==> config.mk <==
export PLATFORM = asap7
export DESIGN_NAME = spi_slave_fifo
export DESIGN_NICKNAME = d
export VERILOG_FILES = /design/src/rtl/spi_slave_fifo.sv
export SDC_FILE = /design/constraint.sdc
export NUM_CORES = 1
export LEC_CHECK = 0
export ABC_AREA = 1
export BUFFER_PORTS_ARGS = -buffer_cell BUFx4_ASAP7_75t_R
export CAP_MARGIN = 15
export CORE_MARGIN = 1
export CORE_UTILIZATION = 45
export CORNER = WC
export CTS_BUF_LIST = BUFx4_ASAP7_75t_R BUFx8_ASAP7_75t_R BUFx16f_ASAP7_75t_R
export CTS_CLUSTER_SIZE = 14
export DETAILED_ROUTE_END_ITERATION = 10
export GPL_TIMING_DRIVEN = 0
export PLACE_DENSITY = 0.66
export SYNTH_ARGS = -nofsm -noshare
export SYNTH_HDL_FRONTEND = slang
export SYNTH_SLANG_ARGS = --single-unit
export TNS_END_PERCENT = 5
==> constraint.sdc <==
# times in ps, capacitances in fF
create_clock -name clk -period 410 [get_ports clk]
set_input_delay 41 -clock clk [delete_from_list [all_inputs] [get_ports clk]]
set_output_delay 41 -clock clk [all_outputs]
set_load 10 [all_outputs]
==> src/rtl/spi_slave_fifo.sv <==
// SPI target with clk-domain oversampling, multi-word framing and a show-ahead receive FIFO.
// Define SPI_SLAVE_TX_EN to build the full-duplex transmit shifter; otherwise sdo and tx_ready are tied low.
module spi_slave_fifo #(
  parameter int WIDTH = 8,
  parameter int DEPTH = 4,
  parameter int MODE  = 0
) (
  input  logic                       clk,
  input  logic                       reset,
  input  logic                       sck,
  input  logic                       sdi,
  input  logic                       ce,
  output logic                       sdo,
  input  logic                       rd_en,
  output logic [WIDTH-1:0]           rd_data,
  output logic                       empty,
  output logic [$clog2(DEPTH):0]     count,
  output logic                       overflow,
  output logic                       frame_err,
  input  logic                       clear_err,
  input  logic [WIDTH-1:0]           tx_data,
  input  logic                       tx_valid,
  output logic                       tx_ready
);

  localparam int   AW   = $clog2(DEPTH);
  localparam int   CNTW = AW + 1;
  localparam int   BW   = $clog2(WIDTH);
  localparam logic CPOL = ((MODE / 2) % 2) == 1;
  localparam logic CPHA = (MODE % 2) == 1;

  logic [2:0]       sck_s;
  logic [1:0]       sdi_s;
  logic [2:0]       ce_s;
  logic [1:0]       warm;
  logic             idle_seen;
  logic             in_frame;
  logic [BW-1:0]    bit_cnt;
  logic [WIDTH-1:0] rx_shift;
  logic [WIDTH-1:0] push_word;
  logic             push_pending;
  logic [WIDTH-1:0] mem [DEPTH];
  logic [AW-1:0]    wr_ptr;
  logic [AW-1:0]    rd_ptr;

  always_ff @(posedge clk) begin
    if (reset) begin
      sck_s <= {3{CPOL}};
      sdi_s <= '0;
      ce_s  <= '0;
    end else begin
      sck_s <= {sck_s[1:0], sck};
      sdi_s <= {sdi_s[0], sdi};
      ce_s  <= {ce_s[1:0], ce};
    end
  end

  logic sck_edge, lead_edge, trail_edge, sample_edge, shift_edge;
  logic ce_rise, ce_fall, frame_start, active, word_done;

  assign sck_edge    = sck_s[1] ^ sck_s[2];
  assign lead_edge   = sck_edge && (sck_s[1] != CPOL);
  assign trail_edge  = sck_edge && (sck_s[1] == CPOL);
  assign sample_edge = CPHA ? trail_edge : lead_edge;
  assign shift_edge  = CPHA ? lead_edge : trail_edge;
  assign ce_rise     = ce_s[1] & ~ce_s[2];
  assign ce_fall     = ~ce_s[1] & ce_s[2];
  assign frame_start = ce_rise && idle_seen;
  assign active      = in_frame && ce_s[1];
  assign word_done   = active && sample_edge && (bit_cnt == BW'(WIDTH - 1));

  // A frame only starts from a ce rise seen after ce was genuinely low post-reset,
  // so a ce held high through reset cannot resume the abandoned frame.
  always_ff @(posedge clk) begin
    if (reset) begin
      warm      <= '0;
      idle_seen <= 1'b0;
    end else begin
      if (warm != 2'd3) warm <= warm + 2'd1;
      idle_seen <= idle_seen | (warm[1] & ~ce_s[1]);
    end
  end

  always_ff @(posedge clk) begin
    if (reset) begin
      in_frame     <= 1'b0;
      bit_cnt      <= '0;
      rx_shift     <= '0;
      push_word    <= '0;
      push_pending <= 1'b0;
      frame_err    <= 1'b0;
    end else begin
      push_pending <= 1'b0;
      if (clear_err) frame_err <= 1'b0;
      if (frame_start) begin
        in_frame <= 1'b1;
        bit_cnt  <= '0;
      end else if (in_frame && ce_fall) begin
        in_frame <= 1'b0;
        bit_cnt  <= '0;
        if (bit_cnt != '0) frame_err <= 1'b1;
      end else if (active && sample_edge) begin
        rx_shift <= {rx_shift[WIDTH-2:0], sdi_s[1]};
        if (word_done) begin
          bit_cnt      <= '0;
          push_pending <= 1'b1;
          push_word    <= {rx_shift[WIDTH-2:0], sdi_s[1]};
        end else begin
          bit_cnt <= bit_cnt + 1'b1;
        end
      end
    end
  end

  logic full, do_push, do_pop, drop;
  assign empty   = (count == '0);
  assign full    = (count == CNTW'(DEPTH));
  assign do_pop  = rd_en && !empty;
  assign do_push = push_pending && (!full || do_pop);
  assign drop    = push_pending && full && !do_pop;
  assign rd_data = empty ? '0 : mem[rd_ptr];

  always_ff @(posedge clk) begin
    if (do_push) mem[wr_ptr] <= push_word;
  end

  always_ff @(posedge clk) begin
    if (reset) begin
      wr_ptr   <= '0;
      rd_ptr   <= '0;
      count    <= '0;
      overflow <= 1'b0;
    end else begin
      if (clear_err) overflow <= 1'b0;
      if (drop) overflow <= 1'b1;
      if (do_push) wr_ptr <= wr_ptr + 1'b1;
      if (do_pop) rd_ptr <= rd_ptr + 1'b1;
      case ({do_push, do_pop})
        2'b10:   count <= count + 1'b1;
        2'b01:   count <= count - 1'b1;
        default: count <= count;
      endcase
    end
  end

`ifdef SPI_SLAVE_TX_EN
  logic [WIDTH-1:0] tx_shift;
  logic             skip_shift;
  logic             tx_load;
  assign tx_load = frame_start || word_done;

  // With CPHA=1 the leading edge right after a load would otherwise discard the MSB.
  always_ff @(posedge clk) begin
    if (reset) begin
      tx_shift   <= '0;
      skip_shift <= 1'b0;
      tx_ready   <= 1'b0;
    end else begin
      tx_ready <= 1'b0;
      if (tx_load) begin
        tx_shift   <= tx_valid ? tx_data : '0;
        tx_ready   <= tx_valid;
        skip_shift <= CPHA;
      end else if (active && shift_edge) begin
        if (skip_shift) skip_shift <= 1'b0;
        else            tx_shift   <= tx_shift << 1;
      end
    end
  end

  assign sdo = tx_shift[WIDTH-1];
`else
  logic unused_tx;
  assign unused_tx = ^{tx_data, tx_valid, shift_edge};
  assign sdo       = 1'b0;
  assign tx_ready  = 1'b0;
`endif

endmodule

==> out/results.txt, run 1 <==
Most frequent cells in the layout: 74 x DFFHQNx1, 73 x AO21x1, 48 x NOR2x1, 34 x AOI21x1, 27 x INVx1
DRC viols: 0
Site row count: 36
Sequential area share after synthesis: 48.08%
Slowest CP cell: DFFHQNx1
Final Instance Area: 52.55 um2
Dpl hpwl: 508.7 um
Placer Congestion: 0.5150
Initial Util: 46.47%
Post-DP Area: 48.96 um2
Hold_sp: sck
Routed wire length: 685 um
CTS sink cnt: 74
Remaining antenna violation count: 0
Min setup slack post-route: -11.76 ps
Synth cell types: 24
Synth Register Bits: 74
Initial drt markers: 34
Outcome: finished with violations
CTS H-tree lvls: 3
Worst setup SP type: flip-flop
Yosys Warn Count: 1
Area Growth Syn to Fin: 17.09%
Headroom to the max-slew limit: 69.83%
Mean routed wirelength per cell: 1.512 um
Worst-case clock buffer depth: 2
# IOs: 32
Worst-Skew Late Latency: 91 ps
Failing checks: negative setup slack
Delay-heaviest family, CP: buffers and inverters
Worst setup EP type: primary output
Largest net degree at the start of global routing: 13
Post-synthesis async set-or-reset flop share: 0%
RR Startpoint: count[0]$_SDFFE_PP0P_
Setup CP Type: reg2out
Total gr overflow: 0
Gate power share: 19.0%
Final Cycle Share: 102.9%
Final setup violation count: 8
TritonCTS buffer count: 9
Number of global-route vias before repair: 2611
P_int: 0.2477 mW
First-pass detailed-route iteration total: 4
Worst-margin pin slew: 96.55 ps
Sw Ratio: 28.32%
Core Area: 96.58 um2
Area taken by multi-input logic gates: 20.21 um2
Slew Limit Fails: 0
Unrepaired setup endpoints after global routing: true
Mapped Cells: 333
Maximum vdd drop: 2130 uV
Die footprint: 143.7 um2
CP dominant cell by count: AO21x1
Synth Flop Type: DFFHQNx1
WP data required: 369 ps
Via count: 2757
Worst Path Buf+Inv: 3
Die H: 11.99 um
Fin. Hold Viols: 0
Diode count: 0
Fill count: 495
Synthesized area: 44.88 um2
Fin crit period: 421.8 ps
Clk pwr share: 29.7%
CTS root buf: BUFx4
Crit-path max FO: 3
Die width: 11.99 um
Syn_area_per_cell: 0.1348 um2
Clk_skew: 6.301 ps
Fin util: 54.41%
Critical path arrival: 381 ps
Clock-pin slew on the worst setup and hold paths: 35 ps
IO Port Bufs: 19
P_sw: 0.09817 mW
Commonest non-fill, non-tap cell in the layout: DFFHQNx1
Sequential group share of total power: 51.3%
Cells along the critical path: INVx2 -> BUFx3 -> AO21x1 -> AO21x1 -> AOI21x1 -> BUFx6f
First-pass GRT wire length: 1.155 mm
Flip-flop and latch area: 21.58 um2
Worst Hold Class: in2reg
Max-Cap Viols: 0
Leak Pwr: 730.2 nW
Nets: 393
Share of layout cells above drive strength 1: 26.25%
Cell area power density: 6596 nW/um2
CTS tree: done
Via density per instance: 6.086
Global Route Usage Sum: 6.051%
Max Freq: 2.371 GHz
CP max stage delay: 95 ps
-- through the flow --
| stage | std cells | setup slack [ps] | total power, mW | TNS [ps] | hold slack, ps |
|---|---|---|---|---|---|
| 2_1_floorplan | 334 | 21.58 | 0.2297 | 0 | 51.96 |
| 3_5_place_dp | 425 | -19.22 | 0.2424 | -36.63 | 72.15 |
| 4_1_cts | 452 | -13.96 | 0.3482 | -97.77 | 2.519 |
| 6_report | 453 | -11.76 | 0.3466 | -65.49 | 15.31 |
| 5_1_grt | 453 | -27.55 | 0.3562 | -297.9 | 10.07 |
| 3_3_place_gp | 425 | -17.26 | 0.2422 | -31.28 | 72.16 |
-- layout make-up --
class / instances / share of cell area [%]
timing repair buffer: 32 / 6.548
sequential: 74 / 41.07
tap: 72 / 3.996
buffer: 17 / 4.051
inverter: 31 / 2.747
multi-input combinational: 210 / 38.46
tie: 2 / 0.1665
clock buffer: 10 / 2.358
clock inverter: 5 / 0.6104
-- synth_stat cells, types with 5 or more instances --
library cell	instances	area, um2
NOR2x1	49	4.287
AND3x1	11	0.9623
AOI21x1	34	3.966
AO21x1	73	6.386
AND2x2	7	0.6124
NAND2x1	6	0.5249
BUFx2	10	0.7290
OA21x2	12	1.225
BUFx6f	5	0.7290
DFFHQNx1	74	21.58
OR3x1	6	0.5249
INVx1	30	1.312
-- registers in the layout, summed over array words and instances, names as in the netlist, named ones only --
signal	count
in_frame	1
sdi_s	2
warm	2
rx_shift	7
count	3
mem	32
rd_ptr	2
wr_ptr	2
idle_seen	1
push_word	8
bit_cnt	3
ce_s	3
overflow	1
push_pending	1
frame_err	1
sck_s	3
-- kinds of logic (layout without fill, tap and decap cells) --
kind of cell	Yosys count	count (layout)	synth area share [%]
flops	74	74	48.08
other cells	1	2	0.09747
xor+xnor	2	2	0.7147
simple gates	86	86	17.48
buf+inv	48	95	7.083
compound gates	122	122	26.54
-- worst register-to-register path, stage by stage, from the launching register on --
cell	delay, ps
DFFHQNx1	91
BUFx3	40
AND2x4	34
AOI21x1	49
NAND2x2	39
NOR2x2	52
BUFx12f	46
NOR2x1	17
AO21x2	39
-- final timing paths --
check	to	slack (ps)	cells past startpoint
setup reg to reg	mem[3][7]$_DFFE_PP_	0.09	8
hold / removal	sck_s[0]$_SDFF_PP0_	15	3
hold reg to reg	ce_s[1]$_SDFF_PP0_	72	1
setup / recovery	rd_data[6]	-12	6
-- layer usage --
metal	share of wire (%)	GRT usage [%]	wire [um]	vias to the layer above
M2	45	14.07	311	1462
M1	-	-	-	1179
M5	2.8	2.301	19	0
M3	47	11.43	319	90
M4	5.0	1.846	34	26
M6	0	0	0	0
M7	0	0	0	-
-- repair_timing --
action / CTS / global route
resized for setup: 29 / 5
setup buffers: 8 / 0
setup endpoints to repair: 14 / 52
hold buffers: 4 / 1
hold endpoints to repair: 4 / 2
pin swaps: 3 / 4
-- power by group through the flow --
stage | registers (mW) | clock network [mW] | logic, mW
finish | 0.178 | 0.103 | 0.0659
global route | 0.178 | 0.110 | 0.0682
CTS | 0.178 | 0.104 | 0.0658
detailed placement | 0.185 | 0 | 0.0575
global placement | 0.185 | 0 | 0.0573
floorplan | 0.184 | 0 | 0.0454
Power figures use the tool's default switching activity.
==> inputs of run 2 (changes only) <==
Settings changed: BUFFER_PORTS_ARGS -buffer_cell BUFx4_ASAP7_75t_R to unset, CORE_ASPECT_RATIO set to 0.7, DONT_BUFFER_PORTS set to 1, PLACE_DENSITY 0.66 to 0.63.
==> out/results.txt, run 2 (synthesis results as in run 1) <==
Outcome: finished with violations
Failing checks: negative setup slack
Critical path arrival: 410 ps
Delay-heaviest family, CP: compound AO/OA/AOI/OAI gates
RR Startpoint: count[1]$_SDFFE_PP0P_
Commonest non-fill, non-tap cell in the layout: DFFHQNx1
Initial Util: 46.64%
Cell area power density: 6933 nW/um2
Number of global-route vias before repair: 2624
Via count: 2725
Share of layout cells above drive strength 1: 24.40%
Max reg flops: 32
M2 WL: 342 um
Cells along the critical path: BUFx3 -> BUFx6f -> AO21x1 -> AO21x1 -> AOI21x1
Slowest CP cell: DFFHQNx1
Final setup violation count: 10
Worst-margin pin slew: 175.4 ps
Core Area: 96.23 um2
Initial drt markers: 40
Die H: 10.36 um
Headroom to the max-slew limit: 45.18%
Crit-path max FO: 6
Clock-pin slew on the worst setup and hold paths: 36 ps
Largest net degree at the start of global routing: 14
Die footprint: 144.3 um2
Worst Hold Class: in2reg
Area taken by multi-input logic gates: 20.15 um2
Fill count: 517
Global Route Usage Sum: 6.540%
Flip-flop and latch area: 21.58 um2
Dpl hpwl: 520.5 um
Largest register by flop count: mem
Hold Path Sink: rd_ptr[1]$_SDFFE_PP0P_
Die width: 13.94 um
Leak Pwr: 685.1 nW
Routed wire length: 712 um
First-pass detailed-route iteration total: 4
Slew Limit Fails: 0
Final Instance Area: 51.12 um2
Top flop regs: mem: 32 flops, push_word: 8 flops, rx_shift: 7 flops
Max Freq: 2.216 GHz
Fin crit period: 451.2 ps
Final Cycle Share: 110.0%
Place WS: -27.44 ps
Fin. Hold Viols: 0
CP max stage delay: 98 ps
Site row count: 30
TritonCTS buffer count: 9
DR top layer: M5
Cell depth of the worst hold path: 4
Max-Cap Viols: 0
Nets: 384
Worst-Skew Late Latency: 92 ps
DRC viols: 0
WL M4: 50 um
Total gr overflow: 0
Setup CP Type: reg2out
Hold_sp: rd_en
Placer Congestion: 0.5411
Unrepaired setup endpoints after global routing: true
Via density per instance: 6.293
# IOs: 32
Clk_skew: 5.807 ps
IO Port Bufs: 0
CP dominant cell by count: AO21x1
First-pass GRT wire length: 1.212 mm
Worst Path Buf+Inv: 2
Worst setup SP type: flip-flop
Min setup slack post-route: -41.17 ps
Post-DP Area: 46.67 um2
Diode count: 0
Flop2flop setup slack: -7 ps
CTS H-tree lvls: 3
Maximum vdd drop: 1541 uV
Worst setup EP type: primary output
WP data required: 369 ps
CTS root buf: BUFx4
CTS sink cnt: 74
Area Growth Syn to Fin: 13.91%
Register-to-Register Path Depth: 8
Worst-case clock buffer depth: 2
M3 wire len: 298 um
CTS tree: done
Most frequent cells in the layout: 74 x DFFHQNx1, 73 x AO21x1, 49 x NOR2x1, 34 x AOI21x1, 27 x INVx1
Mean routed wirelength per cell: 1.644 um
R2r endpoint: mem[3][7]$_DFFE_PP_
Remaining antenna violation count: 0
==> run 2: metal layers <==
layer	global-route usage, %	up-vias
M1	-	1162
M2	16.17	1436
M3	10.83	103
M4	3.107	24
M5	2.254	0
M6	0	0
M7	0	-
==> run 2: how the worst max path moves through the flow <==
| stage | start | endpoint | slack [ps] | cells after the start |
|---|---|---|---|---|
| final | flip-flop | rd_data[5] | -41 | 5 |
| after global routing | flip-flop | rd_data[5] | -55 | 5 |
| after CTS | flip-flop | rd_data[2] | -43 | 5 |
| after detailed placement | flip-flop | rd_data[0] | -27 | 5 |
| after global placement | flip-flop | rd_data[2] | -26 | 5 |
| after floorplan | flip-flop | rd_data[0] | 22 | 5 |
==> run 2: stage by stage <==
step,power [mW],std cells,util [%],hold WS [ps],TNS (ps)
final,0.3544,433,53.12,8.801,-333.0
after detailed placement,0.2341,394,48.50,52.27,-67.80
after global placement,0.2337,394,48.50,52.09,-54.75
after CTS,0.3569,432,52.73,0.4970,-345.1
after floorplan,0.2297,334,-,51.96,0
after global routing,0.3635,433,53.12,6.913,-571.3
==> run 2: power by group <==
group	switching (mW)	internal, mW	total, mW
registers	0.00373	0.174	0.177
logic	0.0369	0.0185	0.0559
clock network	0.0607	0.0604	0.121
==> run 2: what timing repair did <==
action                     CTS  global route
setup endpoints to repair   22            38
hold buffers                13             1
resized for setup           20             4
gates cloned                 0             0
setup buffers                9             0
pin swaps                   10             3
hold endpoints to repair     5             1
==> run 2: cell type report <==
type                    instances  area share (%)
plain buffers                  17           4.364
clock buffers                  11           3.052
clock inverters                 5          0.7131
inverters                      31           2.795
multi-input cells             210           39.42
flip-flops and latches         74           42.21
well taps                      60           3.423
tie cells                       2          0.1711
repair buffers                 23           3.851
==> run 2: worst register-to-register path, stage by stage, from the launching register on <==
cell	delay (ps)
DFFHQNx1	89
BUFx3	41
AND2x4	35
AOI21x1	51
NAND2x2	40
NOR2x2	55
BUFx12f	46
NOR2x1	18
AO21x2	40
==> inputs of run 3 (changes only) <==
Settings changed: BUFFER_PORTS_ARGS set to -buffer_cell BUFx4_ASAP7_75t_R, DONT_BUFFER_PORTS 1 to unset, PLACE_DENSITY 0.63 to 0.66.
==> out/results.txt, run 3 (synthesis results as in run 1) <==
Worst Hold Class: in2reg
Share of layout cells above drive strength 1: 26.37%
Outcome: finished with violations
Core Area: 96.23 um2
Clk pwr share: 27.9%
Placed Cells: 413
Most frequent cells in the layout: 74 x DFFHQNx1, 73 x AO21x1, 48 x NOR2x1, 34 x AOI21x1, 27 x INVx1
Failing checks: negative setup slack
First-pass GRT wire length: 1.179 mm
Worst-margin pin slew: 105.0 ps
TritonCTS buffer count: 9
CTS root buf: BUFx4
Die width: 13.94 um
Maximum vdd drop: 1702 uV
Remaining antenna violation count: 0
Max-Cap Viols: 0
Initial drt markers: 46
Diode count: 0
First-pass detailed-route iteration total: 2
Largest register by flop count: mem
Final Cycle Share: 105.0%
Worst setup SP type: flip-flop
Headroom to the max-slew limit: 67.20%
CTS H-tree lvls: 3
Mean routed wirelength per cell: 1.573 um
Finished Layout Cells: 443
Sw Ratio: 29.24%
DRC viols: 0
Clock-pin slew on the worst setup and hold paths: 35 ps
Min setup slack post-route: -20.64 ps
Final setup violation count: 9
CTS tree: done
R2r endpoint: wr_ptr[1]$_SDFFE_PP0P_
Area Growth Syn to Fin: 15.99%
Dpl hpwl: 510 um
Flop2flop setup slack: 5 ps
Number of global-route vias before repair: 2610
Site row count: 30
Slew Limit Fails: 0
Fin crit period: 430.6 ps
Max Freq: 2.322 GHz
Unrepaired setup endpoints after global routing: true
Crit-path max FO: 5
Fin. Hold Viols: 0
Initial Util: 46.64%
Total gr overflow: 0
Routed wire length: 697 um
Clk_skew: 5.954 ps
Critical path arrival: 390 ps
Worst-case clock buffer depth: 2
Largest net degree at the start of global routing: 13
Register-to-Register Path Depth: 8
Die H: 10.36 um
P_int: 0.2397 mW
Setup CP Type: reg2out
Nets: 394
IO Port Bufs: 19
Global Route Usage Sum: 6.380%
Commonest non-fill, non-tap cell in the layout: DFFHQNx1
Placer Congestion: 0.5342
Worst setup EP type: primary output
P_sw: 0.09935 mW
Die footprint: 144.3 um2
WP data required: 369 ps
Cell area power density: 6528 nW/um2
Max reg flops: 32
Worst-Skew Late Latency: 91 ps
Via density per instance: 6.316
# IOs: 32
Gate power share: 19.8%
Sequential group share of total power: 52.3%
Hold_ws: 15.32 ps
CTS sink cnt: 74
CP endpoint: rd_data[0]
Leak Pwr: 717.3 nW
Via count: 2798
RR Startpoint: count[2]$_SDFFE_PP0P_
Top flop regs: mem: 32 flops, push_word: 8 flops, rx_shift: 7 flops
run 3: cell count changes in the layout (fill, tap and decap cells not counted), sizes merged:
cell and change:
BUF +9, INV +1
run 3: worst max-delay path, stage by stage, from the launching register on:
cell	delay (ps)
DFFHQNx1	94
BUFx3	42
BUFx6f	30
AO21x1	32
AO21x1	35
AOI21x1	22
BUFx6f	42
run 3: power by group through the flow:
stage / clock network (mW) / logic, mW / registers, mW
after floorplan: 0 / 0.0454 / 0.184
after global placement: 0 / 0.0575 / 0.185
after detailed placement: 0 / 0.0577 / 0.185
after CTS: 0.0970 / 0.0672 / 0.178
after global routing: 0.102 / 0.0696 / 0.178
final: 0.0949 / 0.0672 / 0.178
run 3: how the worst min path moves through the flow:
stage                        startpoint                  endpoint  slack (ps)  cells past startpoint
floorplan                            ce        ce_s[0]$_SDFF_PP0_          52                      1
global placement    sck_s[0]$_SDFF_PP0_       sck_s[1]$_SDFF_PP0_          72                      1
detailed placement  sck_s[0]$_SDFF_PP0_       sck_s[1]$_SDFF_PP0_          72                      1
CTS                               reset  rx_shift[1]$_SDFFE_PP0P_         0.3                      3
global route                         ce        ce_s[0]$_SDFF_PP0_           8                      3
finish                              sck       sck_s[0]$_SDFF_PP0_          15                      3
run 3: metrics by stage:
stage / util (%) / power (mW) / worst slack (ps) / instance area (um2) / setup TNS, ps
6_report: 54.09 / 0.3398 / -20.64 / 52.05 / -165.8
5_1_grt: 54.09 / 0.3498 / -37.32 / 52.05 / -345.3
4_1_cts: 53.92 / 0.3420 / -23.82 / 51.89 / -203.8
3_5_place_dp: 50.52 / 0.2426 / -23.51 / 48.61 / -49.85
3_3_place_gp: 50.52 / 0.2424 / -22.18 / 48.61 / -46.97
2_1_floorplan: - / 0.2297 / 21.58 / 44.92 / 0
run 3: area by class of cell:
| cell class | count | area [um2] |
|---|---|---|
| Fill cell | 485 | 44.18 |
| Tap cell | 60 | 1.750 |
| Tie cell | 2 | 0.08748 |
| Multi-Input combinational cell | 210 | 20.19 |
| Clock buffer | 10 | 1.021 |
| Timing Repair Buffer | 33 | 3.660 |
| Clock inverter | 6 | 0.3937 |
| Sequential cell | 74 | 21.58 |
| Buffer | 17 | 1.939 |
| Inverter | 31 | 1.429 |
run 3: per-layer routing:
metal	global-route usage, %	wire [um]	vias to the layer above
M7	0	0	-
M6	0	0	0
M5	1.936	15	0
M4	3.024	59	18
M3	10.60	287	122
M2	15.94	335	1476
M1	-	-	1182
run 3: what timing repair did:
item / 4_1_cts / 5_1_grt
setup buffers: 9 / 0
gates resized for setup: 27 / 3
hold endpoints to repair: 5 / 2
setup endpoints to repair: 18 / 23
hold buffers: 4 / 1
pin swaps: 10 / 1
